$ cat config.mk
export PLATFORM = ihp-sg13g2
export DESIGN_NAME = fft_peak_scanner
export DESIGN_NICKNAME = d
export VERILOG_FILES = /design/src/rtl/fft_peak_pkg.sv /design/src/rtl/fft_peak_scanner_peak_compare.sv /design/src/rtl/fft_peak_scanner.sv
export SDC_FILE = /design/constraint.sdc
export NUM_CORES = 1
export LEC_CHECK = 0
export BUFFER_PORTS_ARGS = -buffer_cell sg13g2_buf_2
export CAP_MARGIN = 20
export CORE_ASPECT_RATIO = 0.7
export CORE_MARGIN = 18
export CORE_UTILIZATION = 60
export DETAILED_ROUTE_END_ITERATION = 16
export PLACE_DENSITY_LB_ADDON = 0.12
export SLEW_MARGIN = 15
export SYNTH_ARGS = -nofsm -noshare
export SYNTH_HDL_FRONTEND = slang
export SYNTH_HIERARCHICAL = 1
export SYNTH_SLANG_ARGS = --single-unit
$ cat constraint.sdc
create_clock -name clock -period 5.1 [get_ports clock]
set_input_delay 0.255 -clock clock [delete_from_list [all_inputs] [get_ports clock]]
set_output_delay 0.255 -clock clock [all_outputs]
set_load 0.02 [all_outputs]
$ cat src/rtl/fft_peak_pkg.sv
// Shared types, default widths and the saturating bin-to-frequency helper
// for the FFT peak scanner.
package fft_peak_pkg;

    typedef enum logic [1:0] {
        ST_IDLE  = 2'd0,
        ST_SCAN  = 2'd1,
        ST_DRAIN = 2'd2,
        ST_DONE  = 2'd3
    } state_t;

    localparam int DEF_ADDR_W = 10;
    localparam int DEF_AMP_W  = 10;
    localparam int DEF_FREQ_W = 13;

    // Full-width product bin*step, clamped to the largest value a
    // freq_w-bit output can hold.
    function automatic logic [31:0] bin_to_freq(
        input logic [31:0] bin,
        input logic [31:0] step,
        input int unsigned freq_w
    );
        logic [63:0] prod;
        logic [63:0] lim;
        prod = {32'd0, bin} * {32'd0, step};
        lim  = (64'd1 << freq_w) - 64'd1;
        if (prod > lim) begin
            return lim[31:0];
        end else begin
            return prod[31:0];
        end
    endfunction

endpackage

$ cat src/rtl/fft_peak_scanner_peak_compare.sv
// Running-maximum tracker. The max_amp/max_bin outputs already include the
// sample presented in the current cycle, so the final winner is available in
// the same cycle as the last returning BRAM word.
module peak_compare
    import fft_peak_pkg::*;
#(
    parameter int AMP_W  = DEF_AMP_W,
    parameter int ADDR_W = DEF_ADDR_W
) (
    input  logic              clock,
    input  logic              reset_n,
    input  logic              clear,
    input  logic              sample_valid,
    input  logic [AMP_W-1:0]  sample_amp,
    input  logic [ADDR_W-1:0] sample_bin,
    output logic [AMP_W-1:0]  max_amp,
    output logic [ADDR_W-1:0] max_bin
);

    logic [AMP_W-1:0]  amp_r;
    logic [ADDR_W-1:0] bin_r;
    logic [AMP_W-1:0]  amp_next_s;
    logic [ADDR_W-1:0] bin_next_s;

    // Strict greater-than keeps the lowest bin on ties; clear wins over a sample.
    always_comb begin
        amp_next_s = amp_r;
        bin_next_s = bin_r;
        if (clear) begin
            amp_next_s = {AMP_W{1'b0}};
            bin_next_s = {ADDR_W{1'b0}};
        end else if (sample_valid && (sample_amp > amp_r)) begin
            amp_next_s = sample_amp;
            bin_next_s = sample_bin;
        end else begin
            amp_next_s = amp_r;
            bin_next_s = bin_r;
        end
    end

    // Hold the running maximum between samples.
    always_ff @(posedge clock or negedge reset_n) begin
        if (!reset_n) begin
            amp_r <= {AMP_W{1'b0}};
            bin_r <= {ADDR_W{1'b0}};
        end else begin
            amp_r <= amp_next_s;
            bin_r <= bin_next_s;
        end
    end

    assign max_amp = amp_next_s;
    assign max_bin = bin_next_s;

endmodule

$ cat src/rtl/fft_peak_scanner.sv
// Walks one FFT spectrum frame out of BRAM, tracks the strongest bin and
// publishes its frequency and amplitude once per frame.
module fft_peak_scanner
    import fft_peak_pkg::*;
#(
    parameter int BIN_COUNT = 1024,
    parameter int FIRST_BIN = 1,
    parameter int ADDR_W    = DEF_ADDR_W,
    parameter int AMP_W     = DEF_AMP_W,
    parameter int FREQ_W    = DEF_FREQ_W,
    parameter int FREQ_STEP = 4,
    parameter int RD_LAT    = 2,
    parameter int MIN_AMP   = 16
) (
    input  logic              clock,
    input  logic              reset_n,
    input  logic              frame_ready,
    output logic              rd_en,
    output logic [ADDR_W-1:0] rd_addr,
    input  logic [AMP_W-1:0]  rd_data,
    output logic              busy,
    output logic [FREQ_W-1:0] peak_freq,
    output logic [AMP_W-1:0]  peak_amp,
    output logic              peak_valid,
    output logic              frame_dropped
);

    localparam logic [ADDR_W-1:0] LAST_ADDR  = ADDR_W'(BIN_COUNT - 1);
    localparam logic [ADDR_W-1:0] START_ADDR = ADDR_W'(FIRST_BIN);
    localparam logic [7:0]        DRAIN_LAST = 8'(RD_LAT - 1);

    state_t            state_r;
    state_t            state_next_s;
    logic [ADDR_W-1:0] rd_addr_r;
    logic [ADDR_W-1:0] addr_next_s;
    logic              rd_en_r;
    logic [7:0]        drain_cnt_r;
    logic [7:0]        drain_next_s;
    logic              clear_s;
    logic              busy_r;
    logic              peak_valid_r;
    logic              frame_dropped_r;
    logic [FREQ_W-1:0] peak_freq_r;
    logic [AMP_W-1:0]  peak_amp_r;

    logic [RD_LAT-1:0] tag_valid_r;
    logic [ADDR_W-1:0] tag_bin_r [RD_LAT];

    logic [AMP_W-1:0]  max_amp_s;
    logic [ADDR_W-1:0] max_bin_s;
    logic [FREQ_W-1:0] freq_s;

    // Next-state, next read address and drain counter for the scan sequencer.
    always_comb begin
        state_next_s = state_r;
        addr_next_s  = {ADDR_W{1'b0}};
        drain_next_s = 8'd0;
        clear_s      = 1'b0;
        case (state_r)
            ST_IDLE: begin
                if (frame_ready) begin
                    state_next_s = ST_SCAN;
                    addr_next_s  = START_ADDR;
                    clear_s      = 1'b1;
                end else begin
                    state_next_s = ST_IDLE;
                end
            end
            ST_SCAN: begin
                if (rd_addr_r == LAST_ADDR) begin
                    state_next_s = ST_DRAIN;
                end else begin
                    state_next_s = ST_SCAN;
                    addr_next_s  = rd_addr_r + {{(ADDR_W-1){1'b0}}, 1'b1};
                end
            end
            ST_DRAIN: begin
                if (drain_cnt_r == DRAIN_LAST) begin
                    state_next_s = ST_DONE;
                end else begin
                    state_next_s = ST_DRAIN;
                    drain_next_s = drain_cnt_r + 8'd1;
                end
            end
            ST_DONE: begin
                state_next_s = ST_IDLE;
            end
            default: begin
                state_next_s = ST_IDLE;
            end
        endcase
    end

    // Sequencer registers; rd_en/busy are derived from the next state so they
    // line up exactly with the state they describe.
    always_ff @(posedge clock or negedge reset_n) begin
        if (!reset_n) begin
            state_r         <= ST_IDLE;
            rd_addr_r       <= {ADDR_W{1'b0}};
            rd_en_r         <= 1'b0;
            drain_cnt_r     <= 8'd0;
            busy_r          <= 1'b0;
            peak_valid_r    <= 1'b0;
            frame_dropped_r <= 1'b0;
        end else begin
            state_r         <= state_next_s;
            rd_addr_r       <= addr_next_s;
            rd_en_r         <= (state_next_s == ST_SCAN);
            drain_cnt_r     <= drain_next_s;
            busy_r          <= (state_next_s != ST_IDLE);
            peak_valid_r    <= (state_next_s == ST_DONE);
            frame_dropped_r <= frame_ready && (state_r != ST_IDLE);
        end
    end

    // Tag each issued read with its bin so returning data can be attributed.
    always_ff @(posedge clock or negedge reset_n) begin
        if (!reset_n) begin
            tag_valid_r <= {RD_LAT{1'b0}};
            for (int i = 0; i < RD_LAT; i++) begin
                tag_bin_r[i] <= {ADDR_W{1'b0}};
            end
        end else begin
            tag_valid_r[0] <= rd_en_r;
            tag_bin_r[0]   <= rd_addr_r;
            for (int i = 1; i < RD_LAT; i++) begin
                tag_valid_r[i] <= tag_valid_r[i-1];
                tag_bin_r[i]   <= tag_bin_r[i-1];
            end
        end
    end

    peak_compare #(
        .AMP_W  (AMP_W),
        .ADDR_W (ADDR_W)
    ) u_peak_compare (
        .clock        (clock),
        .reset_n      (reset_n),
        .clear        (clear_s),
        .sample_valid (tag_valid_r[RD_LAT-1]),
        .sample_amp   (rd_data),
        .sample_bin   (tag_bin_r[RD_LAT-1]),
        .max_amp      (max_amp_s),
        .max_bin      (max_bin_s)
    );

    // Frequency of the winning bin, forced to zero when the peak is too weak.
    always_comb begin
        freq_s = {FREQ_W{1'b0}};
        if (max_amp_s < AMP_W'(MIN_AMP)) begin
            freq_s = {FREQ_W{1'b0}};
        end else begin
            freq_s = FREQ_W'(bin_to_freq(32'(max_bin_s), 32'(FREQ_STEP), FREQ_W));
        end
    end

    // Result registers load on the edge into DONE and hold between frames.
    always_ff @(posedge clock or negedge reset_n) begin
        if (!reset_n) begin
            peak_freq_r <= {FREQ_W{1'b0}};
            peak_amp_r  <= {AMP_W{1'b0}};
        end else if (state_next_s == ST_DONE) begin
            peak_freq_r <= freq_s;
            peak_amp_r  <= max_amp_s;
        end else begin
            peak_freq_r <= peak_freq_r;
            peak_amp_r  <= peak_amp_r;
        end
    end

    assign rd_en         = rd_en_r;
    assign rd_addr       = rd_addr_r;
    assign busy          = busy_r;
    assign peak_freq     = peak_freq_r;
    assign peak_amp      = peak_amp_r;
    assign peak_valid    = peak_valid_r;
    assign frame_dropped = frame_dropped_r;

endmodule

After elaboration in Yosys (flattened, before gate mapping):

Index checks and enable logic that the tools add are counted.

* bits in registers: 89
* latch bits: 0
* RAM bits: 0
* memory bits (read-only): 0
* word-level logic and storage cells: 46
* memories: 0

* add/subtract/negate cells: 2
* $mul: 0
* div/mod/pow operators: 0
* magnitude comparators: 2
* equality and inequality tests: 7
* shifts and indexed selects: 0
* mux-type cells: 16
* bitwise logic cells: 0
* reduce and logical (&&, ||, !) cells: 5

Operators by type and width (number)
* $mux 10: 5
* $pmux 10 s2: 1
* $mux 8: 2
* $mux 12: 1
* $add 10x1->10 const B: 1
* $eq 10x10->1 const B: 1
* $gt 10x10->1: 1
* $lt 10x5->1 const B: 1
* $add 8x1->8 const B: 1
* $eq 8x1->1 const B: 1
* $pmux 2 s4: 1
* $eq 2x2->1 const B: 3
* $mux 1: 5
* $eq 2x1->1 const B: 2
* $reduce_bool 2->1: 2
* $logic_and 1x1->1: 2
* $logic_not 2->1: 1
* $mux 2: 1

Depth between registers and ports, before layout:

* depth after elaboration: 6
* depth in mapped cells: 13
* gate-level depth less buffers: 11

Hierarchy:

The synthesis kept the hierarchy.

Modules (own cells, without submodules)
* fft_peak_scanner: instances 1, cells an instance 197, area each 4514.2 sq um, seq. area each 3233.3 sq um
* peak_compare: instances 1, cells an instance 137, area each 2326.0 sq um, seq. area each 979.8 sq um

Worst setup path before layout:

OpenSTA, ideal clock, no wires.

* path type: input to register
* start point: input rd_data[1]
* end point: register peak_freq_r[10], in the netlist peak_freq[10]
* library setup time: 0.123 ns
* data arrival time: 1.724 ns
* path slack: 3.253 ns
* stages on the path: 13
* buffers on the path: 2
* path through: xnor2_1 > nand3b_1 > or4_1 > nor3_1 > nor4_1 > a22oi_1 > buf_8 > buf_16 > mux2_1 > nor4_1 > nand2_1 > nand2_1 > o21ai_1

* cells in the longest elaborated chain, start to end: 6
* elaborated cells between the ends (all ways): 8
* those cells by class: order compare: 2; mux: 5; reduce/logical: 1

RTL lines
* from (decl): RTL line fft_peak_scanner.sv:20 `input logic [AMP_W-1:0] rd_data,`
* $gt 10x10->1: RTL line fft_peak_scanner_peak_compare.sv:32 `end else if (sample_valid && (sample_amp > amp_r)) begin`
* $logic_and 1x1->1: RTL line fft_peak_scanner_peak_compare.sv:32
* $mux 10: RTL line fft_peak_scanner_peak_compare.sv:32
* $mux 10: RTL line fft_peak_scanner_peak_compare.sv:29 `if (clear) begin`
* via max_amp_s[8]: RTL line fft_peak_scanner.sv:49 `logic [AMP_W-1:0] max_amp_s;`
* $lt 10x5->1: RTL line fft_peak_scanner.sv:150 `if (max_amp_s < AMP_W'(MIN_AMP)) begin`
* $mux 12: RTL line fft_peak_scanner.sv:150
* to (signal assigned): RTL line fft_peak_scanner.sv:160 `peak_freq_r <= {FREQ_W{1'b0}};`
* to (signal assigned): RTL line fft_peak_scanner.sv:163 `peak_freq_r <= freq_s;`
* to (signal assigned): RTL line fft_peak_scanner.sv:166 `peak_freq_r <= peak_freq_r;`
* to (decl): RTL line fft_peak_scanner.sv:43 `logic [FREQ_W-1:0] peak_freq_r;`

The timed path passes the listed nets, and every way through them passes these cells.
A chain may end at the register's enable or synchronous reset.

Worst setup path in the final report:

* start point: register u_peak_compare.amp_r[0]
* end point: register peak_freq_r[8], in the netlist peak_freq[8]

* cells in the longest elaborated chain, start to end: 6
* elaborated cells between the ends (all ways): 8
* those cells by class: order compare: 2; mux: 5; reduce/logical: 1

RTL lines
* from (decl): RTL line fft_peak_scanner_peak_compare.sv:20 `logic [AMP_W-1:0] amp_r;`
* from (signal assigned): RTL line fft_peak_scanner_peak_compare.sv:44 `amp_r <= {AMP_W{1'b0}};`
* from (signal assigned): RTL line fft_peak_scanner_peak_compare.sv:47 `amp_r <= amp_next_s;`
* $gt 10x10->1: RTL line fft_peak_scanner_peak_compare.sv:32
* $logic_and 1x1->1: RTL line fft_peak_scanner_peak_compare.sv:32
* $mux 10: RTL line fft_peak_scanner_peak_compare.sv:32
* $mux 10: RTL line fft_peak_scanner_peak_compare.sv:29
* via max_amp_s[8]: RTL line fft_peak_scanner.sv:49
* $lt 10x5->1: RTL line fft_peak_scanner.sv:150
* $mux 12: RTL line fft_peak_scanner.sv:150

The timed path passes the listed nets, and every way through them passes these cells.

==> run metrics <==
status finished with violations; failing checks max-fanout violations; PwrDens 209 mW/mm^2; Worst Hold Class input pin to register; sequential area share after synthesis 61.6%; most frequent cells in the layout dfrbpq_1 (86), buf_2 (46), nor2b_1 (40), nand2_1 (33), nor2_1 (31); synth top area cells dfrbpq_1 (62%), mux2_1 (5.3%), nor2b_1 (5.3%); Tapcell Cnt 0; count of final setup violators 0; synthesized flop and latch total 86; maximum net fanout on the critical path 7; clock buffer depth 2; grt ovf 0; GRT Util Overall 6.79%; Crit Path Class register to register; die area between 0.02 and 0.025 mm^2; Seq pwr share 60.8%; Die X-Extent 164 um; shortest period the worst path allows 2360 ps; Synth top area share 61.6%; CP Capture Type register; Die Y between 100 and 150 um; Most Frequent Cell on Critical Path nand2_1; routed via count 2471; CORE AREA 0.0111 mm^2; final wirelength 9590 um; Routed Antenna Nets 0; CP Cell Sequence nor2b_2 > nand2_1 > a221oi_1 > or4_1 > nand4_1 > a22oi_1 > buf_1 > mux2_1 > nor4_1 > nand2_1 > buf_1 > nand2_1 > o21ai_1; Placement Rows 23; Sink Count 86; # diodes 0; Worst-path clk slew 30 ps; Clock power frac between 20 and 30%; Critical Path Start Type register; Final Slew Violations 0; antenna violations before repair 0; crit path buf inv count 2; largest net degree at the start of global routing 17; # resized after CTS 0; Root Driver buf_4; Final Cycle Share 46.2%; Int Power 1.32 mW; hold buffers post-CTS 0; drt first pass iters 4; sw power 0.293 mW; MaxCap Viol Count 0; drt drc 0; crit path DAT 2570 ps; Iteration-0 DRC Markers 140; Final Hold Fails 0; cts bufs inserted 17; area grow syn2layout 12.8%; most common cell after layout, fill and taps aside dfrbpq_1; Hold Worst Slack about 95 ps; synthesized area per cell slightly above 20 um^2; Comb power frac ~14%; CP Data Required Time 5310 ps; Max H-tree Level 4; Rel. slew slack a little over four fifths; VDD IR max 1.74 mV; Syn Std Cell Area between 0.006 and 0.007 mm^2; largest delay contributor family on the critical path simple AND/OR/NAND/NOR gates; Pwr Total 1.62 mW; Post-Syn Instances roughly 330; Setup Fix Bufs, Post-CTS 0; Total Neg Setup Slack 0 ps; Yosys Warn Count 4; worst slew pin tran 411 ps; first-pass GRT wire length 15600 um; final core utilization 69.8%; Switching Share a little under a fifth; Pleak approximately 260 nW; largest area contributor in the netlist dfrbpq_1; fmax around 420 MHz; Clock Skew 2.99 ps; CTS tree done; GPL Wtd Cong ~0.5; Nets 427; HPWL Detailed between 7000 and 8000 um; max-fanout violation count 1; Slowest-stage cell, CP a22oi_1; unrepaired setup endpoints after global routing no; initial core utilization between 60% and 70%; port bufs between 40 and 50; share of cells above drive strength 1 between 10% and 20%; synth unique cells 36; routed vias/inst 5.86; Final Non-Filler Cells 422; DP Cell Count 395; latest clock arrival within the worst-skew pair 330 ps; CP max stage delay 350 ps; Top-Level Pins 50; number of global-route vias before repair 2650; DR WL/cell 22.7 um
worst reg2reg max path: stages (launching register included):
cell and delay, ps:
dfrbpq_1 190, nor2b_2 140, nand2_1 70, a221oi_1 200
or4_1 140, nand4_1 120, a22oi_1 350, buf_1 250
mux2_1 230, nor4_1 160, nand2_1 130, buf_1 150
nand2_1 70, o21ai_1 50
power groups by stage:
stage / Combinational (mW) / Sequential [mW] / Clock (mW)
after floorplan: 0.189 / 0.986 / 0
after global placement: 0.218 / 0.990 / 0
after detailed placement: 0.225 / 0.990 / 0
final: 0.225 / 0.982 / 0.409
after global routing: 0.250 / 0.986 / 0.443
after CTS: 0.226 / 0.982 / 0.417
path summary, 6_finish.rpt:
check / from / endpoint / slack, ps / cells after the start
max: u_peak_compare/amp_r[0] / peak_freq[8] / 2740 / 13
min: frame_ready / frame_dropped / 90 / 2
max reg2reg: u_peak_compare/amp_r[0] / peak_freq[8] / 2740 / 13
min reg2reg: tag_bin_r[16] / tag_bin_r[6] / 190 / 0
max in group asynchronous: reset_n / u_peak_compare/amp_r[3] / 4050 / 5
min in group asynchronous: reset_n / tag_bin_r[11] / 140 / 1
state kept, by name (all words and copies together), names as in the netlist:
| register | flops |
|---|---|
| rd_en | 1 |
| rd_addr | 10 |
| peak_freq | 10 |
| peak_amp | 10 |
| u_peak_compare/bin_r | 10 |
| frame_dropped | 1 |
| u_peak_compare/amp_r | 10 |
| peak_valid | 1 |
| tag_bin_r | 20 |
| busy | 1 |
| state_r | 2 |
| tag_valid_r | 2 |
| drain_cnt_r | 8 |
cell type report:
type,instances,area [um^2]
fill,511,3340
inverter,11,59.9
multi-input combinational,221,2360
tie,3,21.8
clock inverter,10,54.4
timing repair buffer,74,621
sequential,86,4210
clock buffer,17,392
metrics by stage:
stage / setup WS [ps] / area, um^2
floorplan: 3250 / 6850
global placement: 2780 / 7270
detailed placement: 2680 / 7270
CTS: 2760 / 7720
global route: 2490 / 7720
finish: 2740 / 7720
synthesized netlist by cell type:
cell type,number
or4_1,2
buf_4,3
buf_1,6
and4_1,2
inv_1,11
a21oi_1,6
xor2_1,7
dfrbpq_1,86
mux2_2,9
nor2_1,31
nand2b_1,10
buf_16,1
nor2b_2,1
buf_2,2
a22oi_1,1
a21o_1,1
mux2_1,20
tielo,1
nand4_1,5
nor4_2,1
or2_1,2
nor3_1,7
and3_1,1
nand2_2,1
and2_1,1
nor2b_1,40
nand3b_1,1
nand2_1,33
dlygate4sd2_1,2
buf_8,1
nor2_2,1
nor4_1,3
a221oi_1,2
xnor2_1,13
nand3_1,6
o21ai_1,14
cell families after synthesis:
kind of cell    Yosys count  share of synthesized area (%)
simple gates            148                           18.9
compound gates           24                           3.42
buf+inv                  26                           3.85
other cells               1                          0.106
flops                    86                           61.6
xor+xnor                 20                           4.24
mux                      29                           7.93
routing by layer:
metal	GRT usage (%)	wire, um	up-vias
Metal5	0	0	-
Metal4	0.112	202	0
Metal3	11.7	4670	36
Metal2	15.8	4720	1101
Metal1	-	-	1334
(Power assumes the default switching activity.)
